$ cat src/rtl/mem_arbiter.sv
// Two-port arbiter sharing one single-port synchronous RAM: port 0 has fixed
// priority, port 1 is protected by a starvation counter that forces a grant.
module mem_arbiter #(
    parameter int ADDR_W   = 16,
    parameter int DATA_W   = 32,
    parameter int MAX_WAIT = 4
) (
    input  logic              clk,
    input  logic              rst,
    input  logic              m0_req,
    input  logic              m0_we,
    input  logic [ADDR_W-1:0] m0_addr,
    input  logic [DATA_W-1:0] m0_wdata,
    output logic              m0_gnt,
    output logic              m0_rvalid,
    output logic [DATA_W-1:0] m0_rdata,
    input  logic              m1_req,
    input  logic              m1_we,
    input  logic [ADDR_W-1:0] m1_addr,
    input  logic [DATA_W-1:0] m1_wdata,
    output logic              m1_gnt,
    output logic              m1_rvalid,
    output logic [DATA_W-1:0] m1_rdata,
    output logic              mem_en,
    output logic              mem_we,
    output logic [ADDR_W-1:0] mem_addr,
    output logic [DATA_W-1:0] mem_wdata,
    input  logic [DATA_W-1:0] mem_rdata
);

    localparam logic [3:0] MAX_CNT = 4'(MAX_WAIT);

    logic [3:0]        wait_cnt_reg, wait_cnt_next;
    logic              resp_pend_reg;
    logic              resp_owner_reg;
    logic [ADDR_W-1:0] addr_hold_reg;
    logic [DATA_W-1:0] wdata_hold_reg;

    logic              force1;
    logic              gnt0, gnt1, any_gnt;
    logic              sel_we;
    logic [ADDR_W-1:0] sel_addr;
    logic [DATA_W-1:0] sel_wdata;

    // Reset overrides every request in the same cycle, so grants are gated by rst.
    always_comb begin
        force1    = (wait_cnt_reg == MAX_CNT);
        gnt0      = 1'b0;
        gnt1      = 1'b0;
        if (!rst) begin
            if (m1_req && force1) begin
                gnt1 = 1'b1;
            end else if (m0_req) begin
                gnt0 = 1'b1;
            end else if (m1_req) begin
                gnt1 = 1'b1;
            end
        end
        any_gnt   = gnt0 | gnt1;
        sel_we    = gnt1 ? m1_we    : m0_we;
        sel_addr  = gnt1 ? m1_addr  : m0_addr;
        sel_wdata = gnt1 ? m1_wdata : m0_wdata;
    end

    always_comb begin
        wait_cnt_next = 4'd0;
        if (m1_req && !gnt1) begin
            wait_cnt_next = force1 ? wait_cnt_reg : wait_cnt_reg + 4'd1;
        end
    end

    always_ff @(posedge clk) begin
        if (rst) begin
            wait_cnt_reg   <= 4'd0;
            resp_pend_reg  <= 1'b0;
            resp_owner_reg <= 1'b0;
            addr_hold_reg  <= '0;
            wdata_hold_reg <= '0;
        end else begin
            wait_cnt_reg  <= wait_cnt_next;
            resp_pend_reg <= any_gnt && !sel_we;
            if (any_gnt) begin
                resp_owner_reg <= gnt1;
                addr_hold_reg  <= sel_addr;
                wdata_hold_reg <= sel_wdata;
            end
        end
    end

    assign m0_gnt    = gnt0;
    assign m1_gnt    = gnt1;
    assign mem_en    = any_gnt;
    assign mem_we    = any_gnt && sel_we;
    assign mem_addr  = rst ? '0 : (any_gnt ? sel_addr  : addr_hold_reg);
    assign mem_wdata = rst ? '0 : (any_gnt ? sel_wdata : wdata_hold_reg);

    logic              port_valid [2];
    logic [DATA_W-1:0] port_rdata [2];

    // Each port owns its own read-data holding register; only the owner of
    // the pending response updates it.
    generate
        for (genvar gi = 0; gi < 2; gi++) begin : g_resp
            logic [DATA_W-1:0] rdata_hold_reg;

            assign port_valid[gi] = !rst && resp_pend_reg && (resp_owner_reg == 1'(gi));
            assign port_rdata[gi] = rst ? '0 : (port_valid[gi] ? mem_rdata : rdata_hold_reg);

            always_ff @(posedge clk) begin
                if (rst) begin
                    rdata_hold_reg <= '0;
                end else if (port_valid[gi]) begin
                    rdata_hold_reg <= mem_rdata;
                end
            end
        end
    endgenerate

    assign m0_rvalid = port_valid[0];
    assign m1_rvalid = port_valid[1];
    assign m0_rdata  = port_rdata[0];
    assign m1_rdata  = port_rdata[1];

endmodule
$ cat config.mk
export PLATFORM = ihp-sg13g2
export DESIGN_NAME = mem_arbiter
export DESIGN_NICKNAME = d
export VERILOG_FILES = /design/src/rtl/mem_arbiter.sv
export SDC_FILE = /design/constraint.sdc
export NUM_CORES = 1
export LEC_CHECK = 0
export BUFFER_PORTS_ARGS = -buffer_cell sg13g2_buf_4
export CORE_UTILIZATION = 52
export CTS_CLUSTER_DIAMETER = 120
export DETAILED_ROUTE_END_ITERATION = 8
export GPL_ROUTABILITY_DRIVEN = 0
export PLACE_DENSITY = 0.82
export SLEW_MARGIN = 0
export SYNTH_ARGS = -nofsm -noshare
export SYNTH_HDL_FRONTEND = slang
export SYNTH_SLANG_ARGS = --single-unit
$ cat constraint.sdc
create_clock -name clk -period 1.48 [get_ports clk]
set_input_delay 0.37 -clock clk [delete_from_list [all_inputs] [get_ports clk]]
set_output_delay 0.37 -clock clk [all_outputs]
set_load 0.005 [all_outputs]
==> results.cfg, run 1 <==
[status]
status = did not finish
stop_stage = clock tree synthesis
error = [ERROR DPL-0033] detailed placement checks failed during check placement.

[place]
dp_slack_ns = -0.275
dp_hpwl_um = 26600
io_buffers = 251
dp_cells = 1230

[clock_network]
clockRootBuffer = buf_8
cts_max_level = 5
cts.path.max_buffers = 3
postCtsSetupBuffers = 179
cts_resized = 208
clkSinkCount = 118
numCtsBuffers = 49
holdBufCountCts = 0

[synthesis]
ys_seq_area_share_pct = 47.7
syn_inst = 757
yosys-top-cells-area = dfrbpq_1 48%, nor2_1 8.8%, nor4_1 7.7%
synth_top_area_share_pct = 47.7
synth_area_um2 = 12100
ys_ff_latch = 118
synth_area_leader_cell = dfrbpq_1
yosys_warnings = 1
synth_cell_types = 25
avgSynthCellArea_um2 = 16.0

[die]
placementRows = 39
ios = 252
initial_core_util_pct = 54.0
die_w_um = 188
die_h_um = 188
## cells in the mapped netlist, drive strengths merged
cell and count:
nand2 65, tiehi 1, dfrbpq 118, mux2 48, xor2 1, a21o 48
xnor2 1, nand3 3, buf 74, inv 5, or3 1, nor2b 2
nor3 4, a21oi 4, o21ai 66, nand2b 67, nor4 96, nand3b 2
or2 3, nor2 147, a22oi 1
## cells by family after synthesis
group                     after synthesis  share of synthesized area, %
and+or+nand+nor                       390                          28.5
AOI/OAI and AO/OA                     119                          10.4
DFF                                   118                          47.7
buffers and inverters                  79                          5.92
muxes                                  48                          7.19
xor gates and xnor gates                2                         0.240
other                                   1                        0.0599
## per-stage QoR
stage / setup TNS [ns] / area, um2
2_1_floorplan: 0 / 13000
3_3_place_gp: -16.50 / 17800
3_5_place_dp: -19.42 / 17800
==> run 2: changes to the inputs <==
--- a/config.mk
+++ b/config.mk
@@ -6,11 +6,10 @@
 export NUM_CORES = 1
 export LEC_CHECK = 0
 export BUFFER_PORTS_ARGS = -buffer_cell sg13g2_buf_4
-export CORE_UTILIZATION = 52
-export CTS_CLUSTER_DIAMETER = 120
+export CORE_UTILIZATION = 40
 export DETAILED_ROUTE_END_ITERATION = 8
 export GPL_ROUTABILITY_DRIVEN = 0
-export PLACE_DENSITY = 0.82
+export PLACE_DENSITY_LB_ADDON = 0.15
 export SLEW_MARGIN = 0
 export SYNTH_ARGS = -nofsm -noshare
 export SYNTH_HDL_FRONTEND = slang
==> results.cfg, run 2 <==
[status]
status = finished, violations left
failed_checks = max-fanout violations, negative setup slack

[route]
wire_per_inst_um = 26.6
first_pass_iters = 5
wirelength_um = 38000
avgViaCountPerCell = 5.41
drt_iter0_markers = 508
ant_nets = 0
drc = 0
num_vias = 7750

[place]
dp_hpwl_um = 26500
dp_slack_ns = -0.284
io_buffers = 251

[sta]
setup_viol = 117
period_minus_slack_ns = 1.84
setup_slack_ns = -0.364
setup_tns_ns = -23.46
tightest_slew_ns = 0.273
skew_ns = 0.00499
relSlewSlack_pct = 89.1
hold_viol_final = 0
drv_fanout = 1
clock.fmax_mhz = 542
rsz0062_at_grt = yes
final_max_slew_viol_count = 0
timing.final.crit_share_pct = 125

[synthesis]
ys_ff_latch = 118
synth.most_common_cell = nor2_1
synthMuxAreaShare_pct = 7.19
ys_seq_area_share_pct = 47.7
synth_comb_area_leader = simple AND/OR/NAND/NOR gates
syn_inst = 757
synth_area_leader_cell = dfrbpq_1
synth_cell_types = 25
avgSynthCellArea_um2 = 16.0
synth_common_cells = 147 x nor2_1, 118 x dfrbpq_1, 86 x nor4_1
synth_top_area_share_pct = 47.7
yosys-top-cells-area = dfrbpq_1 48%, nor2_1 8.8%, nor4_1 7.7%
synth-simple-area-share_pct = 28.5
synth-xor-area-share_pct = 0.240
synth-compound-area-share_pct = 10.4
synthFlopType = dfrbpq_1
synth_area_um2 = 12100
yosys_warnings = 1

[worst_setup_path]
crit_fanout = 8
path_class = reg -> out
reg2regPathDepth = 18
critPathArrivalTime_ns = 1.47
cp.required_ns = 1.11
r2r_setup_slack_ns = -0.30
timing.rr.end = wdata_hold_reg[15]
critPathLaunchType = flop
rr_startpoint = wait_cnt_reg[1]
cp-end-kind = output port

[power]
power_density_nw_per_um2 = 468
p_leak_nw = 694
vdd_drop_max_uv = 13200

[global_routing]
antenna_found_initial = 0
gr-total-overflow = 0
grt_max_degree = 17
grt_pass1_vias = 8150
track_usage_pct = 11.4
grt_pass1_wl_um = 58000

[worst_hold_path]
hold_class = in -> reg
hold_path_depth = 3
hold_path_end = g_resp[1].rdata_hold_reg[8]
hp-start = mem_rdata[8]

[cells_and_area]
largest_reg_flops = 64
layout_common_cells = 253 x buf_4, 189 x buf_1, 147 x nor2_1
n_antenna_cell = 0
final_nets = 1558
final_common_cell = buf_4
drive_gt1_share_pct = 36.4
area_delta_synth_final_pct = 83.3

[clock_network]
clockRootBuffer = buf_8
clk_latency_ns = 0.37
cts.path.max_buffers = 3
cts_tree = done
holdBufCountCts = 0
clkSinkCount = 118
path_clk_slew_ns = 0.02
numCtsBuffers = 49
cts_max_level = 5

[die]
die_area_um2 = 43700
core-area_um2 = 29500
n_tap_cell = 0
placementRows = 45
die_h_um = 209
initial_core_util_pct = 41.1
die_w_um = 209
ios = 252

[job]
drv_cap = 0
-- run 2: worst max-delay path, stage by stage, from the launching register on --
cell and delay, ns:
dfrbpq_1 0.17, or2_1 0.12, or2_1 0.16, buf_8 0.12, buf_16 0.08, a21o_1 0.12, nor4_2 0.14, buf_2 0.13
buf_8 0.07
-- run 2: kinds of logic after synthesis --
group                     count (synthesis)
and+or+nand+nor                         390
xor gates and xnor gates                  2
buffers and inverters                    79
muxes                                    48
DFF                                     118
AOI/OAI and AO/OA                       119
other                                     1
-- run 2: power by group --
group          switching [mW]  internal [mW]  total (mW)
registers              0.0280           4.51        4.53
logic                   0.530          0.774        1.30
clock network            1.32           3.22        4.54
-- run 2: worst max-delay path by stage --
stage / endpoint / slack, ns / from / cells after the start
global placement: mem_addr[6] / -0.24 / rst / 8
finish: mem_addr[6] / -0.36 / wait_cnt_reg[1] / 8
global route: mem_addr[6] / -0.45 / wait_cnt_reg[3] / 8
detailed placement: mem_wdata[10] / -0.28 / rst / 8
CTS: mem_wdata[2] / -0.31 / wait_cnt_reg[3] / 9
floorplan: mem_wdata[22] / 0.06 / m0_req / 7
-- run 2: final cells by class --
class / count / area (um2)
Timing Repair Buffer: 573 / 7760
Fill cell: 1237 / 7280
Multi-Input combinational cell: 559 / 6200
Sequential cell: 118 / 5780
Clock buffer: 49 / 1500
Tie cell: 118 / 856
Clock inverter: 10 / 54.4
Inverter: 5 / 29.0
-- run 2: timing repair --
| action | 4_1_cts | 5_1_grt |
|---|---|---|
| setup endpoints to repair | 118 | 131 |
| resized for setup | 137 | 66 |
| hold endpoints to repair | 0 | 0 |
| pin swaps | 89 | 23 |
| setup buffers | 177 | 50 |
-- run 2: per-layer routing --
metal / GRT usage (%) / wire length (um) / vias up
Metal3: 16.8 / 15700 / 245
Metal2: 30.1 / 20700 / 3567
Metal1: - / - / 3938
Metal5: 0 / 0 / -
Metal4: 0.321 / 1550 / 0
-- run 2: through the flow --
stage / hold slack, ns / utilization (%) / power (mW) / cell area (um2) / std cells
after floorplan: 0.284 / - / 4.97 / 13000 / 874
after global placement: 0.301 / 60.7 / 5.59 / 17900 / 1221
after detailed placement: 0.304 / 60.7 / 5.60 / 17900 / 1221
after CTS: 0.160 / 74.4 / 10.4 / 21900 / 1457
after global routing: 0.163 / 75.3 / 10.7 / 22200 / 1432
final: 0.192 / 75.3 / 10.4 / 22200 / 1432
(Power assumes the default switching activity.)
==> run 3: changes to the inputs <==
--- a/config.mk
+++ b/config.mk
@@ -9,7 +9,7 @@
 export CORE_UTILIZATION = 40
 export DETAILED_ROUTE_END_ITERATION = 8
 export GPL_ROUTABILITY_DRIVEN = 0
-export PLACE_DENSITY_LB_ADDON = 0.15
+export PLACE_DENSITY = 0.65
 export SLEW_MARGIN = 0
 export SYNTH_ARGS = -nofsm -noshare
 export SYNTH_HDL_FRONTEND = slang
==> results.cfg, run 3 (synthesis results as in run 2) <==
[status]
status = finished, violations left
failed_checks = max-fanout violations, negative setup slack

[route]
wire_per_inst_um = 27.9
drc = 0
num_vias = 8272
drt_iter0_markers = 483
avgViaCountPerCell = 5.49
ant_nets = 0
first_pass_iters = 5
wirelength_um = 42000

[die]
n_tap_cell = 0
placementRows = 45
die_h_um = 209
core-area_um2 = 29500
die_area_um2 = 43700
ios = 252
initial_core_util_pct = 41.1
die_w_um = 209

[worst_setup_path]
startpoint = wait_cnt_reg[3]
rr_startpoint = resp_pend_reg
slowest_stage = dfrbpq_1
worst-path-buf-inv = 5
cp_slowest_stage_delay_ns = 0.17
critPathArrivalTime_ns = 1.53
timing.rr.end = g_resp[0].rdata_hold_reg[18]
crit_fanout = 4
r2r_setup_slack_ns = -0.30
reg2regPathDepth = 20
crit_chain = or2_1, or2_1, buf_8, buf_8, buf_1, a21o_1, nor4_2, buf_1, buf_8
crit_top_cell = buf_8
critPathLaunchType = flop
cp-end-kind = output port
crit_family = simple AND/OR/NAND/NOR gates
cp.required_ns = 1.11
worst-path-stages = 9
path_class = reg -> out
cp-endpoint = mem_wdata[22]

[clock_network]
cts_max_level = 5
clk_latency_ns = 0.37
clkSinkCount = 118
path_clk_slew_ns = 0.02
numCtsBuffers = 49
clockRootBuffer = buf_8
cts.path.max_buffers = 3
cts_tree = done

[cells_and_area]
instances_no_fill = 1506
drive_gt1_share_pct = 39.4
n_antenna_cell = 0
layout_common_cells = 259 x buf_4, 224 x buf_1, 147 x nor2_1
final_common_cell = buf_4
final_nets = 1632
area_delta_synth_final_pct = 94.1
fin_area_um2 = 23500
largest_reg_flops = 64

[global_routing]
gr-total-overflow = 0
antenna_found_initial = 0
grt_pass1_wl_um = 60300
grt_pass1_vias = 8487
grt_max_degree = 17
track_usage_pct = 11.9

[place]
placed_area_um2 = 18200
dp_cells = 1248
io_buffers = 251
dp_hpwl_um = 26800

[power]
vdd_drop_max_uv = 11200
p_total_mw = 10.5
power_density_nw_per_um2 = 445
p_leak_nw = 653

[sta]
rsz0062_at_grt = yes
setup_tns_ns = -29.99
setup_slack_ns = -0.416
relSlewSlack_pct = 88.5
final_max_slew_viol_count = 0
drv_fanout = 1
tightest_slew_ns = 0.288
hold_viol_final = 0
timing.final.crit_share_pct = 128
setup_viol = 122
period_minus_slack_ns = 1.90
clock.fmax_mhz = 527
skew_ns = 0.00956

[job]
drv_cap = 0

[worst_hold_path]
hold_path_depth = 3
hold_class = in -> reg
[run 3: worst reg2reg max path: cells and delay by family (launching register included)]
kind / cells / stage delay [ns]
compound gates: 1 / 0.07
buf+inv: 17 / 1.28
flops: 1 / 0.18
simple gates: 2 / 0.15
[run 3: worst min path at each step]
stage	from	to
2_1_floorplan	wait_cnt_reg[0]	wait_cnt_reg[0]
3_3_place_gp	g_resp[0].rdata_hold_reg[19]	g_resp[0].rdata_hold_reg[19]
3_5_place_dp	g_resp[0].rdata_hold_reg[22]	g_resp[0].rdata_hold_reg[22]
4_1_cts	mem_rdata[22]	g_resp[0].rdata_hold_reg[22]
5_1_grt	mem_rdata[3]	g_resp[1].rdata_hold_reg[3]
6_report	mem_rdata[28]	g_resp[0].rdata_hold_reg[28]
[run 3: report_power, final]
| group | total, mW | internal (mW) | switching (mW) |
|---|---|---|---|
| registers | 4.54 | 4.51 | 0.0298 |
| clock network | 4.56 | 3.22 | 1.34 |
| logic | 1.37 | 0.814 | 0.558 |
| total | 10.5 | 8.54 | 1.93 |
[run 3: cell type report]
type | count | area (um2)
flip-flops and latches | 118 | 5780
multi-input cells | 559 | 6280
clock inverters | 10 | 54.4
tie cells | 118 | 856
inverters | 5 | 30.8
clock buffers | 49 | 1500
repair buffers | 647 | 8980
fillers | 1100 | 5980
[run 3: per-layer routing]
metal	part of all wire, %	global-route usage (%)	vias to the layer above	routed length, um
Metal5	0	0	-	0
Metal3	41	17.8	291	17200
Metal2	54	31.1	3888	22700
Metal4	5.0	0.361	0	2120
Metal1	-	-	4093	-
[run 3: stage by stage]
stage          setup slack (ns)  hold WS, ns  utilization [%]
3_5_place_dp             -0.338        0.302             61.7
4_1_cts                  -0.374        0.166             78.0
5_1_grt                  -0.519        0.163             79.7
6_report                 -0.416        0.200             79.7
2_1_floorplan            0.0607        0.284                -
3_3_place_gp             -0.228        0.301             61.7
[run 3: timing repair]
action,4_1_cts,5_1_grt
cloned,0,0
pin swaps,121,33
setup endpoints to repair,117,133
resized for setup,195,99
endpoints found under the hold margin,0,0
setup buffers,221,92
hold buffers,0,0
